### src/rtl/l1_cache_control_if.sv
// l1_cache_control_if
//   Bundles the CPU request port, the physical-memory line port and the
//   data-array control signals of the L1 cache controller.
//
//   Handshake rules:
//   - CPU side: mem_read/mem_write (the request) stay asserted, with
//     mem_address stable, until the cycle in which mem_resp is high.
//     mem_resp is a single-cycle completion pulse.
//   - pmem side: pmem_read/pmem_write stay asserted, with pmem_address
//     stable, up to and including the cycle in which pmem_resp is sampled
//     high. They are never asserted together.
//
//   Modports:
//   - slave  : the cache controller view (takes CPU requests, drives pmem).
//   - master : the environment view (CPU plus physical memory).
interface l1_cache_control_if;
  logic        mem_read;
  logic        mem_write;
  logic [15:0] mem_address;
  logic        mem_resp;
  logic        pmem_read;
  logic        pmem_write;
  logic [15:0] pmem_address;
  logic        pmem_resp;
  logic [2:0]  arr_index;
  logic        arr_write;
  logic        arr_sel;

  modport slave (
    input  mem_read, mem_write, mem_address, pmem_resp,
    output mem_resp, pmem_read, pmem_write, pmem_address,
    output arr_index, arr_write, arr_sel
  );

  modport master (
    output mem_read, mem_write, mem_address, pmem_resp,
    input  mem_resp, pmem_read, pmem_write, pmem_address,
    input  arr_index, arr_write, arr_sel
  );
endinterface

### src/rtl/l1_cache_control.sv
// l1_cache_control
//   Control block of the direct-mapped L1 cache. Holds tag/valid/dirty per
//   set, detects hits, and sequences dirty-line writeback and line fill
//   against physical memory. Drives the data array's index, write enable
//   and datain select; the line storage and data merge live elsewhere.
//
//   Ports:
//   - clk       : system clock, rising edge
//   - reset     : asynchronous, active-high
//   - bus       : l1_cache_control_if.slave (CPU, pmem and array signals)
//   - state_dbg : current FSM state (0 = CHECK, 1 = WRITEBACK, 2 = FILL)
//
//   Address split: tag = mem_address[15:7], index = [6:4], offset = [3:0].
//   All bus outputs are combinational from state and inputs.
module l1_cache_control #(
  parameter int TAG_W = 9,
  parameter int SETS  = 8
) (
  input  logic                 clk,
  input  logic                 reset,
  l1_cache_control_if.slave    bus,
  output logic [1:0]           state_dbg
);

  localparam logic [1:0] S_CHECK     = 2'd0;
  localparam logic [1:0] S_WRITEBACK = 2'd1;
  localparam logic [1:0] S_FILL      = 2'd2;

  logic [1:0]       state_q, state_d;
  logic [TAG_W-1:0] tag_q [SETS];
  logic [TAG_W-1:0] tag_d [SETS];
  logic [SETS-1:0]  valid_q, valid_d;
  logic [SETS-1:0]  dirty_q, dirty_d;

  logic [2:0]       idx;
  logic [TAG_W-1:0] req_tag;
  logic             req;
  logic             hit;

  assign idx       = bus.mem_address[6:4];
  assign req_tag   = bus.mem_address[15:16-TAG_W];
  // A simultaneous read+write is handled as a write, so mem_write alone
  // decides whether the hit cycle merges into the array.
  assign req       = bus.mem_read | bus.mem_write;
  assign hit       = valid_q[idx] & (tag_q[idx] == req_tag);
  assign state_dbg = state_q;
  assign bus.arr_index = idx;

  always_comb begin
    state_d          = state_q;
    tag_d            = tag_q;
    valid_d          = valid_q;
    dirty_d          = dirty_q;
    bus.mem_resp     = 1'b0;
    bus.pmem_read    = 1'b0;
    bus.pmem_write   = 1'b0;
    bus.pmem_address = 16'h0000;
    bus.arr_write    = 1'b0;
    bus.arr_sel      = 1'b0;

    case (state_q)
      S_CHECK: begin
        // pmem_resp is deliberately ignored here.
        if (req) begin
          if (hit) begin
            bus.mem_resp = 1'b1;
            if (bus.mem_write) begin
              bus.arr_write = 1'b1;
              dirty_d[idx]  = 1'b1;
            end
          end else if (valid_q[idx] && dirty_q[idx]) begin
            state_d = S_WRITEBACK;
          end else begin
            state_d = S_FILL;
          end
        end
      end

      S_WRITEBACK: begin
        // Victim line address comes from the stored tag, not the request.
        bus.pmem_write   = 1'b1;
        bus.pmem_address = {tag_q[idx], idx, 4'b0000};
        if (bus.pmem_resp) begin
          dirty_d[idx] = 1'b0;
          state_d      = S_FILL;
        end
      end

      S_FILL: begin
        bus.pmem_read    = 1'b1;
        bus.pmem_address = {bus.mem_address[15:4], 4'b0000};
        if (bus.pmem_resp) begin
          bus.arr_write = 1'b1;
          bus.arr_sel   = 1'b1;
          tag_d[idx]    = req_tag;
          valid_d[idx]  = 1'b1;
          dirty_d[idx]  = 1'b0;
          // The request completes on the following CHECK cycle as a hit.
          state_d       = S_CHECK;
        end
      end

      default: state_d = S_CHECK;
    endcase
  end

  always_ff @(posedge clk or posedge reset) begin
    if (reset) begin
      state_q <= S_CHECK;
      valid_q <= '0;
      dirty_q <= '0;
      for (int i = 0; i < SETS; i++) begin
        tag_q[i] <= '0;
      end
    end else begin
      state_q <= state_d;
      valid_q <= valid_d;
      dirty_q <= dirty_d;
      for (int i = 0; i < SETS; i++) begin
        tag_q[i] <= tag_d[i];
      end
    end
  end

endmodule

### src/flat_wrapper.sv
// flat-port wrapper written by rule: the top's interface ports become plain ports
module l1_cache_control_flat 
#(
  parameter int TAG_W = 9,
  parameter int SETS  = 8
)
  (clk, reset, state_dbg, bus_mem_read, bus_mem_write, bus_mem_address, bus_pmem_resp, bus_mem_resp, bus_pmem_read, bus_pmem_write, bus_pmem_address, bus_arr_index, bus_arr_write, bus_arr_sel);
  l1_cache_control_if bus_i ();
  input  logic clk;
  input  logic reset;
  output logic [1:0] state_dbg;
  input wire logic [$bits(bus_i.mem_read)-1:0] bus_mem_read;
  input wire logic [$bits(bus_i.mem_write)-1:0] bus_mem_write;
  input wire logic [$bits(bus_i.mem_address)-1:0] bus_mem_address;
  input wire logic [$bits(bus_i.pmem_resp)-1:0] bus_pmem_resp;
  output wire logic [$bits(bus_i.mem_resp)-1:0] bus_mem_resp;
  output wire logic [$bits(bus_i.pmem_read)-1:0] bus_pmem_read;
  output wire logic [$bits(bus_i.pmem_write)-1:0] bus_pmem_write;
  output wire logic [$bits(bus_i.pmem_address)-1:0] bus_pmem_address;
  output wire logic [$bits(bus_i.arr_index)-1:0] bus_arr_index;
  output wire logic [$bits(bus_i.arr_write)-1:0] bus_arr_write;
  output wire logic [$bits(bus_i.arr_sel)-1:0] bus_arr_sel;
  assign bus_i.mem_read = bus_mem_read;
  assign bus_i.mem_write = bus_mem_write;
  assign bus_i.mem_address = bus_mem_address;
  assign bus_i.pmem_resp = bus_pmem_resp;
  assign bus_mem_resp = bus_i.mem_resp;
  assign bus_pmem_read = bus_i.pmem_read;
  assign bus_pmem_write = bus_i.pmem_write;
  assign bus_pmem_address = bus_i.pmem_address;
  assign bus_arr_index = bus_i.arr_index;
  assign bus_arr_write = bus_i.arr_write;
  assign bus_arr_sel = bus_i.arr_sel;
  l1_cache_control #(.TAG_W(TAG_W), .SETS(SETS)) u_core (.clk(clk), .reset(reset), .bus(bus_i), .state_dbg(state_dbg));
endmodule
### config.mk
export PLATFORM = asap7
export DESIGN_NAME = l1_cache_control_flat
export DESIGN_NICKNAME = d
export VERILOG_FILES = /design/src/rtl/l1_cache_control_if.sv /design/src/rtl/l1_cache_control.sv /design/src/flat_wrapper.sv
export SDC_FILE = /design/constraint.sdc
export NUM_CORES = 1
export LEC_CHECK = 0
export BUFFER_PORTS_ARGS = -buffer_cell BUFx2_ASAP7_75t_R
export CORE_ASPECT_RATIO = 1.25
export CORE_MARGIN = 0.75
export CORE_UTILIZATION = 50
export CORNER = BC
export CTS_BUF_LIST = BUFx8_ASAP7_75t_R
export DETAILED_ROUTE_END_ITERATION = 10
export HOLD_SLACK_MARGIN = 5.0
export PLACE_DENSITY = 0.83
export SYNTH_ARGS = -nofsm -noshare
export SYNTH_HDL_FRONTEND = slang
export SYNTH_SLANG_ARGS = --single-unit
### constraint.sdc
# times in ps, capacitances in fF
create_clock -name clk -period 270 [get_ports clk]
set_input_delay 40.5 -clock clk [delete_from_list [all_inputs] [get_ports clk]]
set_output_delay 40.5 -clock clk [all_outputs]
set_load 2 [all_outputs]
==> flow_metrics.tcl, run 1 <==
set metrics [dict create \
    r2r-start "u_core.tag_q[5]$_DFFE_PP0P_" \
    post-route-min-period_ps 288.8 \
    endpoint_kind "output pin" \
    seq_area_frac_synth_pct 44.22 \
    cpMaxStageDelayCell "DFFASRHQNx1" \
    fillers 749 \
    diodes 0 \
    cts_root_buf "BUFx8" \
    drv_slew 0 \
    postLayoutCellArea_um2 92.20 \
    ant_nets 0 \
    hpwlAfterDp_mm 1.193 \
    dpl_cell_area_um2 87.73 \
    synth_seq_cells 90 \
    syn_avg_cell_area_um2 0.1385 \
    hold_path.class "in -> async" \
    start_util_pct 50.62 \
    gr-usage-all-layers_pct 10.87 \
    first_pass_iters 4 \
    dieArea_um2 194.0 \
    criticalPathCategory "reg -> out" \
    cp_slowest_stage_delay_ps 43 \
    synth_most_common_cell "NAND2x1" \
    cts_sinks 90 \
    holdBufCountCts 0 \
    drt_iter0_drc 171 \
    synthTopCellsByCount "NAND2x1 (97), DFFASRHQNx1 (90), OA21x2 (87)" \
    synth_flop_cell "DFFASRHQNx1" \
    yosys_warnings 1 \
    wl_mm 1.692 \
    nets 734 \
    reg2reg_slack_ps 22 \
    core_area_um2 152.4 \
    gr-max-usage-layer "M2" \
    crit_chain "AND2x2 > AO21x1 > AO222x2 > OAI21x1 > AND5x2 > AND5x2 > OA21x2 > BUFx3" \
    synthArstFlopShare_pct 100.0 \
    outcome "complete, but fails checks" \
    crit_fanout 3 \
    cp_num_buf_inv 1 \
    synth_area_leaders "DFFASRHQNx1 (44%), OA21x2 (12%), NAND2x1 (11%), AO21x1 (4.8%), BUFx2 (4.2%)" \
    syn-cell-area_um2 77.16 \
    htreeDepth 3 \
    grt_max_degree 37 \
    cts_buffers 9 \
    finalHoldViolCount 0 \
    max_freq_ghz 3.463 \
    drive_gt1_share_pct 36.49 \
    fin_total_pwr_mw 2.429 \
    rsz0062_at_grt "true" \
    tightest_slew_ps 120.2 \
    insertion_delay_ps 42 \
    post-route-drc-count 0 \
    skew_ps 2.707 \
    ir_drop_uv 9808 \
    syn_to_final_growth_pct 19.50 \
    worstPathRequired_ps 230 \
    setup_ws_ps -18.78 \
    cts_tree "done" \
    ios 47 \
    grt_use_m2_pct 24.38 \
    use_m4_pct 2.358 \
    netlist.area_leader.share_pct 44.22 \
    crit_family "compound AO/OA/AOI/OAI gates" \
    crit_top_cell "AND5x2" \
    ctsLongestPathBuffers 2 \
    startpoint_type "flop" \
    die_w_um 12.61 \
    grtUsagem3_pct 23.21 \
    wl_per_cell_um 2.063 \
    grt-ovfl-total 0 \
    maxCapViolations 0 \
    slew_headroom_pct 62.43 \
    violations "negative setup slack" \
    place_congestion 0.5924 \
    power.density_mw_per_mm2 26350 \
    setup_violations 2 \
    placementRows 51 \
    cp-startpoint "u_core.tag_q[5]$_DFFE_PP0P_" \
    leakage_nw 48.70 \
    vias_per_cell 7.093 \
    synth_cell_types 35 \
    dieHeight_um 15.39 \
    dp.cells 791 \
    vias 5816 \
    grt_pass1_vias 5391 \
    fin_crit_sh_pct 107.0 \
    synth_cells 557 \
    yosys.area.top_type "DFFASRHQNx1" \
    clk_pin_slew_worst_paths_ps 13 \
    port_buffers 38 \
    grt_pass1_wl_mm 2.671 \
    crit_arrival_ps 248 \
    instances_no_fill 820 \
]
[cells in the final DEF (no fill, tap or decap), types with 6 or more instances in the layout]
cell and count:
INVx1 34, TIEHIx1 90, AO21x1 42, AO32x1 10
NAND2x1 97, BUFx6f 7, AOI22x1 6, AND3x1 9
OA211x2 13, OA21x2 87, AND2x2 19, NOR2x1 20
OAI21x1 13, AO22x1 6, OR3x1 22, BUFx8 11
DFFASRHQNx1 90, BUFx2 33, BUFx3 60
[worst paths after layout]
kind | to | cells after the start
max in group asynchronous | u_core.tag_q[14]$_DFFE_PP0P_ | 3
min in group clk | u_core.tag_q[66]$_DFFE_PP0P_ | 2
setup reg to reg | u_core.dirty_q[6]$_DFFE_PP0P_ | 9
hold reg to reg | u_core.valid_q[4]$_DFFE_PP0P_ | 1
setup / recovery | bus_mem_resp | 8
hold / removal | u_core.tag_q[39]$_DFFE_PP0P_ | 2
[metrics by stage]
stage	setup TNS, ps	hold WS [ps]	util, %	worst slack [ps]
2_1_floorplan	0	36.03	-	1.131
3_3_place_gp	-212.0	37.49	57.55	-33.54
3_5_place_dp	-242.1	37.96	57.55	-36.99
4_1_cts	-36.48	18.99	60.17	-18.26
5_1_grt	-46.40	18.29	60.49	-23.75
6_report	-36.96	17.69	60.49	-18.78
[state kept, by name (all words and copies together), names as in the netlist]
name              count
u_core.valid_q        8
u_core.tag_q         72
u_core.state_dbg      2
u_core.dirty_q        8
[area by class of cell]
cell class	count	area, um2	area share [%]
Multi-Input combinational cell	373	37.21	40.35
Sequential cell	90	34.12	37.00
Timing Repair Buffer	107	9.783	10.61
Tie cell	94	4.112	4.459
Tap cell	102	2.974	3.226
Clock buffer	11	1.925	2.087
Inverter	38	1.750	1.898
Clock inverter	5	0.3353	0.3637
[per-layer routing]
metal  routed length [um]  up-vias
M1                      -     2099
M2                    542     3239
M3                    902      440
M4                    216       38
M5                     31        0
M6                      0        0
M7                      0        -
[logic make-up after synthesis]
| family | Yosys count | share of synthesized area (%) |
|---|---|---|
| buffers and inverters | 92 | 8.088 |
| and+or+nand+nor | 186 | 21.75 |
| AOI/OAI and AO/OA | 187 | 25.83 |
| DFF | 90 | 44.22 |
| other | 2 | 0.1134 |
[report_power, final]
part	leakage [nW]	total [mW]	switching (mW)	internal [mW]
Combinational	35.7	1.04	0.453	0.592
Sequential	11.1	1.02	0.159	0.858
Clock	1.89	0.368	0.177	0.191
Total	48.7	2.43	0.788	1.64
[timing repair]
action	CTS	global route
setup endpoints to repair	2	2
gates resized for setup	18	5
pin swaps	6	1
cloned	0	1
setup buffers	10	2
(Power assumes the default switching activity.)
==> inputs of run 2 (changes only) <==
- GPL_TIMING_DRIVEN: not set -> 0
==> run 2 against run 1 <==
Against the previous run: core utilization shrank 0.81 points; worst hold slack lost 2.9 ps; combinational power is essentially flat; critical path type unchanged; critical endpoint is now bus_arr_write; the flow still finishes with violations (negative setup slack); sequential cell count is the same; die area is the same.
==> flow_metrics.tcl, run 2 (synthesis results as in run 1) <==
set metrics [dict create \
    slew_headroom_pct 66.66 \
    drive_gt1_share_pct 35.44 \
    cts_buffers 9 \
    r2r-start "u_core.state_dbg[0]$_DFFE_PP0P_" \
    setup_ws_ps -24.88 \
    cts_sinks 90 \
    hpwlAfterDp_mm 1.335 \
    criticalPathCategory "reg -> out" \
    ctsLongestPathBuffers 2 \
    dpl_cell_area_um2 87.39 \
    fin_crit_sh_pct 109.2 \
    cp-startpoint "u_core.valid_q[5]$_DFFE_PP0P_" \
    r2r-end "u_core.tag_q[60]$_DFFE_PP0P_" \
    clk_pin_slew_worst_paths_ps 16 \
    m3_length_um 974 \
    setup_violations 2 \
    drt_iter0_drc 168 \
    reg2reg_slack_ps 14 \
    dieHeight_um 15.39 \
    endpoint "bus_arr_write" \
    top_regs "u_core.tag_q x72, u_core.dirty_q x8, u_core.valid_q x8" \
    instances_no_fill 813 \
    violations "negative setup slack" \
    grt_max_degree 39 \
    top_register "u_core.tag_q" \
    wl_m4_um 255 \
    dieArea_um2 194.0 \
    ir_drop_uv 8946 \
    syn_to_final_growth_pct 17.90 \
    outcome "complete, but fails checks" \
    wl_per_cell_um 2.258 \
    htreeDepth 3 \
    cts_root_buf "BUFx8" \
    layout_common_cells "NAND2x1 (97), DFFASRHQNx1 (90), TIEHIx1 (90), OA21x2 (87), BUFx2 (71)" \
    postLayoutCellArea_um2 90.96 \
    crit_family "simple AND/OR/NAND/NOR gates" \
    worstPathRequired_ps 230 \
    gr-usage-all-layers_pct 11.63 \
    largest_reg_flops 72 \
    dp_slack_ps -44.83 \
    switching_power_mw 0.7936 \
    tightest_slew_ps 106.7 \
    crit_arrival_ps 254 \
    diodes 0 \
    wl_mm 1.836 \
    first_pass_iters 4 \
    max_freq_ghz 3.391 \
    holdBufCountCts 0 \
    placementRows 51 \
    hold_path.class "in -> async" \
    crit_chain "NAND2x1 > OA211x2 > OR3x1 > OA211x2 > AND5x2 > AND5x2 > OR2x2 > BUFx3" \
    drv_slew 0 \
    rsz0062_at_grt "true" \
    layout.cells.most_common "NAND2x1" \
    topRoutingLayerUsed "M5" \
    ant_nets 0 \
    startpoint_type "flop" \
    cts_tree "done" \
    finalHoldViolCount 0 \
    cp_slowest_stage_delay_ps 46 \
    start_util_pct 50.62 \
    p_comb_share_pct 42.6 \
    seqPwrFrac_pct 43.0 \
    place_congestion 0.6153 \
    post-route-min-period_ps 294.9 \
    die_w_um 12.61 \
    dp.cells 788 \
    p_int_mw 1.584 \
    ios 47 \
    power.density_mw_per_mm2 26140 \
    leakage_nw 47.24 \
    maxCapViolations 0 \
    skew_ps 3.108 \
    port_buffers 35 \
    cp_num_buf_inv 1 \
    grt_pass1_wl_mm 2.840 \
    grt_pass1_vias 5434 \
    power_frac_clock_pct 14.4 \
    cpMaxStageDelayCell "DFFASRHQNx1" \
    nets 728 \
    insertion_delay_ps 43 \
    core_area_um2 152.4 \
    endpoint_kind "output pin" \
    grt-ovfl-total 0 \
    cp.depth 8 \
    crit_fanout 2 \
    reg2regPathDepth 7 \
    vias 6024 \
    vias_per_cell 7.410 \
    m2_length_um 551 \
    post-route-drc-count 0 \
    netSwitchingFraction_pct 33.37 \
]
==> run 2: cell count changes in the layout (fill, tap and decap cells not counted), sizes merged <==
cell / before / now
BUF: 118 / 110
INV: 43 / 44
==> run 2: worst min path at each step <==
| stage | slack, ps | endpoint | start |
|---|---|---|---|
| after floorplan | 36 | u_core.valid_q[4]$_DFFE_PP0P_ | u_core.valid_q[4]$_DFFE_PP0P_ |
| after global placement | 37 | u_core.valid_q[6]$_DFFE_PP0P_ | u_core.valid_q[6]$_DFFE_PP0P_ |
| after detailed placement | 37 | u_core.valid_q[6]$_DFFE_PP0P_ | u_core.valid_q[6]$_DFFE_PP0P_ |
| after CTS | 17 | u_core.tag_q[51]$_DFFE_PP0P_ | reset |
| after global routing | 17 | u_core.tag_q[51]$_DFFE_PP0P_ | reset |
| final | 15 | u_core.tag_q[51]$_DFFE_PP0P_ | reset |
==> run 2: final cells by class <==
class	instances	area, um2
buffer	54	4.636
clock buffer	9	1.575
clock inverter	6	0.4228
fill	780	61.47
inverter	38	1.735
multi-input combinational	373	37.30
sequential	90	34.12
tap	102	2.974
tie	94	4.112
timing repair buffer	47	4.097
==> run 2: metal layers <==
layer | up-vias | global-route usage (%)
M7 | - | 0
M6 | 0 | 0
M5 | 0 | 3.069
M4 | 59 | 2.862
M3 | 600 | 25.82
M2 | 3279 | 24.65
M1 | 2086 | -
==> run 2: repair_timing <==
action / in CTS / in global routing
setup buffers: 9 / 1
gates resized for setup: 13 / 0
pin swaps: 8 / 1
endpoints found under the setup margin: 2 / 2
==> run 2: power groups by stage <==
| stage | Combinational [mW] | Clock [mW] | Sequential (mW) |
|---|---|---|---|
| 2_1_floorplan | 0.843 | 0 | 1.02 |
| 3_3_place_gp | 0.956 | 0 | 1.04 |
| 3_5_place_dp | 0.974 | 0 | 1.04 |
| 4_1_cts | 1.00 | 0.343 | 1.02 |
| 5_1_grt | 1.05 | 0.355 | 1.03 |
| 6_report | 1.01 | 0.342 | 1.02 |
==> run 2: per-stage QoR <==
step / hold slack, ps / util, % / setup TNS, ps / total power [mW]
2_1_floorplan: 36.03 / - / 0 / 1.864
3_3_place_gp: 37.31 / 56.90 / -247.8 / 1.993
3_5_place_dp: 37.13 / 57.33 / -251.4 / 2.010
4_1_cts: 16.78 / 59.62 / -41.97 / 2.368
5_1_grt: 16.85 / 59.67 / -58.29 / 2.438
6_report: 14.78 / 59.67 / -49.43 / 2.378
==> inputs of run 3 (changes only) <==
- BUFFER_PORTS_ARGS: -buffer_cell BUFx2_ASAP7_75t_R -> -buffer_cell BUFx3_ASAP7_75t_R
- PLACE_DENSITY: 0.83 -> 0.8
- clock period: 270 -> 350 ps (I/O delays scaled with it)
==> run 3 against run 2 <==
Against the previous run: the run now ends clean; core utilization shrank 0.70 points; worst hold slack gained 10 ps; critical path depth grew 2; critical endpoint unchanged; largest power group unchanged.
==> flow_metrics.tcl, run 3 (synthesis results as in run 1) <==
set metrics [dict create \
    drive_gt1_share_pct 33.95 \
    finalHoldViolCount 0 \
    core_area_um2 152.4 \
    vias 5886 \
    endpoint "bus_arr_write" \
    r2r-start "u_core.state_dbg[0]$_DFFE_PP0P_" \
    cp_slowest_stage_delay_ps 40 \
    fillers 782 \
    wl_m4_um 236 \
    setup_violations 0 \
    postCtsSetupBuffers 0 \
    skew_ps 3.124 \
    ant_nets 0 \
    startpoint_type "input port" \
    vias_per_cell 7.330 \
    syn_to_final_growth_pct 16.52 \
    holdBufCountCts 0 \
    place_congestion 0.6130 \
    cts_sinks 90 \
    dieArea_um2 194.0 \
    m3_length_um 984 \
    nets 718 \
    crit_fanout 10 \
    post-route-min-period_ps 343.6 \
    cp-startpoint "bus_mem_address[5]" \
    hold_path.class "in -> async" \
    max_freq_ghz 2.910 \
    crit_top_cell "BUFx3" \
    drv_slew 0 \
    post-route-drc-count 0 \
    fin_total_pwr_mw 1.832 \
    reg2regPathDepth 7 \
    placementRows 51 \
    ctsResizeCount 0 \
    multi_input_area_um2 36.71 \
    dp.cells 788 \
    wl_mm 1.869 \
    instances_no_fill 803 \
    worstPathRequired_ps 298 \
    setup_ws_ps 6.400 \
    top_register "u_core.tag_q" \
    grt_max_degree 36 \
    cts_tree "done" \
    endpoint_kind "output pin" \
    leakage_nw 46.61 \
    clk_pin_slew_worst_paths_ps 13 \
    grt-ovfl-total 0 \
    grt_pass1_wl_mm 2.879 \
    criticalPathCategory "in -> out" \
    start_util_pct 50.62 \
    hpwlAfterDp_mm 1.348 \
    htreeDepth 3 \
    rsz0062_at_grt "false" \
    crit_chain "BUFx3 > BUFx3 > AND2x2 > BUFx2 > AOI22x1 > AO21x1 > AND5x1 > AND5x2 > OR2x2 > BUFx3" \
    finalSetupTns_ps 0 \
    insertion_delay_ps 43 \
    slew_headroom_pct 70.46 \
    tightest_slew_ps 94.53 \
    wl_per_cell_um 2.328 \
    top_regs "u_core.tag_q x72, u_core.dirty_q x8, u_core.valid_q x8" \
    ir_drop_uv 7231 \
    dieHeight_um 15.39 \
    largest_reg_flops 72 \
    cts_buffers 9 \
    diodes 0 \
    outcome "finished clean" \
    final_util_pct 58.98 \
    power.density_mw_per_mm2 20380 \
    ctsLongestPathBuffers 2 \
    fin_crit_sh_pct 98.17 \
    grt_pass1_vias 5364 \
    m2_length_um 596 \
    ios 47 \
    layout_common_cells "NAND2x1 (97), DFFASRHQNx1 (90), TIEHIx1 (90), OA21x2 (87), BUFx2 (44)" \
    seq_area_um2 34.12 \
    cts_root_buf "BUFx8" \
    gr-usage-all-layers_pct 11.93 \
    maxCapViolations 0 \
    reg2reg_slack_ps 92 \
    crit_arrival_ps 291 \
    cpMaxStageDelayCell "AND5x2" \
    port_buffers 35 \
    r2r-end "u_core.tag_q[54]$_DFFE_PP0P_" \
    dp_slack_ps 13.67 \
    first_pass_iters 4 \
    die_w_um 12.61 \
    layout.cells.most_common "NAND2x1" \
    drt_iter0_drc 196 \
]
## run 3: changes by cell type in the layout (fill, tap and decap cells not counted), sizes merged
cell	before	now
BUF	110	101
INV	44	43
## run 3: report_power, final
| part | internal (mW) | leakage [nW] | switching (mW) | total, mW |
|---|---|---|---|---|
| combinational | 0.436 | 33.8 | 0.340 | 0.776 |
| sequential | 0.661 | 11.1 | 0.129 | 0.790 |
| clock | 0.134 | 1.67 | 0.132 | 0.265 |
| total | 1.23 | 46.6 | 0.601 | 1.83 |
## run 3: how the worst min path moves through the flow
stage | to | from | slack, ps
global placement | u_core.valid_q[6]$_DFFE_PP0P_ | u_core.valid_q[6]$_DFFE_PP0P_ | 37
CTS | u_core.tag_q[66]$_DFFE_PP0P_ | reset | 26
detailed placement | u_core.valid_q[4]$_DFFE_PP0P_ | u_core.valid_q[4]$_DFFE_PP0P_ | 38
global route | u_core.tag_q[42]$_DFFE_PP0P_ | reset | 28
floorplan | u_core.valid_q[4]$_DFFE_PP0P_ | u_core.valid_q[4]$_DFFE_PP0P_ | 36
finish | u_core.tag_q[42]$_DFFE_PP0P_ | reset | 25
## run 3: worst max-delay path: cells and delay by family
family,cells,cell delay [ps]
simple gates,4,119
buf+inv,4,73
compound gates,2,41
## run 3: stage by stage
step                hold WS [ps]  cell area [um2]
floorplan                  36.03            81.18
global placement           37.28            87.22
detailed placement         37.54            87.87
CTS                        26.29            89.90
global route               27.81            89.90
finish                     25.03            89.90
## run 3: layout make-up
type,count,share of cell area [%]
tie,94,4.573
clock inverter,5,0.3081
multi-input combinational,373,40.84
tap,102,3.308
clock buffer,10,1.946
inverter,38,1.930
timing repair buffer,37,4.119
buffer,54,5.028
sequential,90,37.95
## run 3: routing by layer
layer  vias up  global-route usage [%]  share of wire [%]
M2        3276                   26.12                 32
M6           0                       0                  0
M7           -                       0                  0
M3         497                   25.63                 53
M5           0                   3.433                2.7
M1        2066                       -                  -
M4          47                   2.802                 13
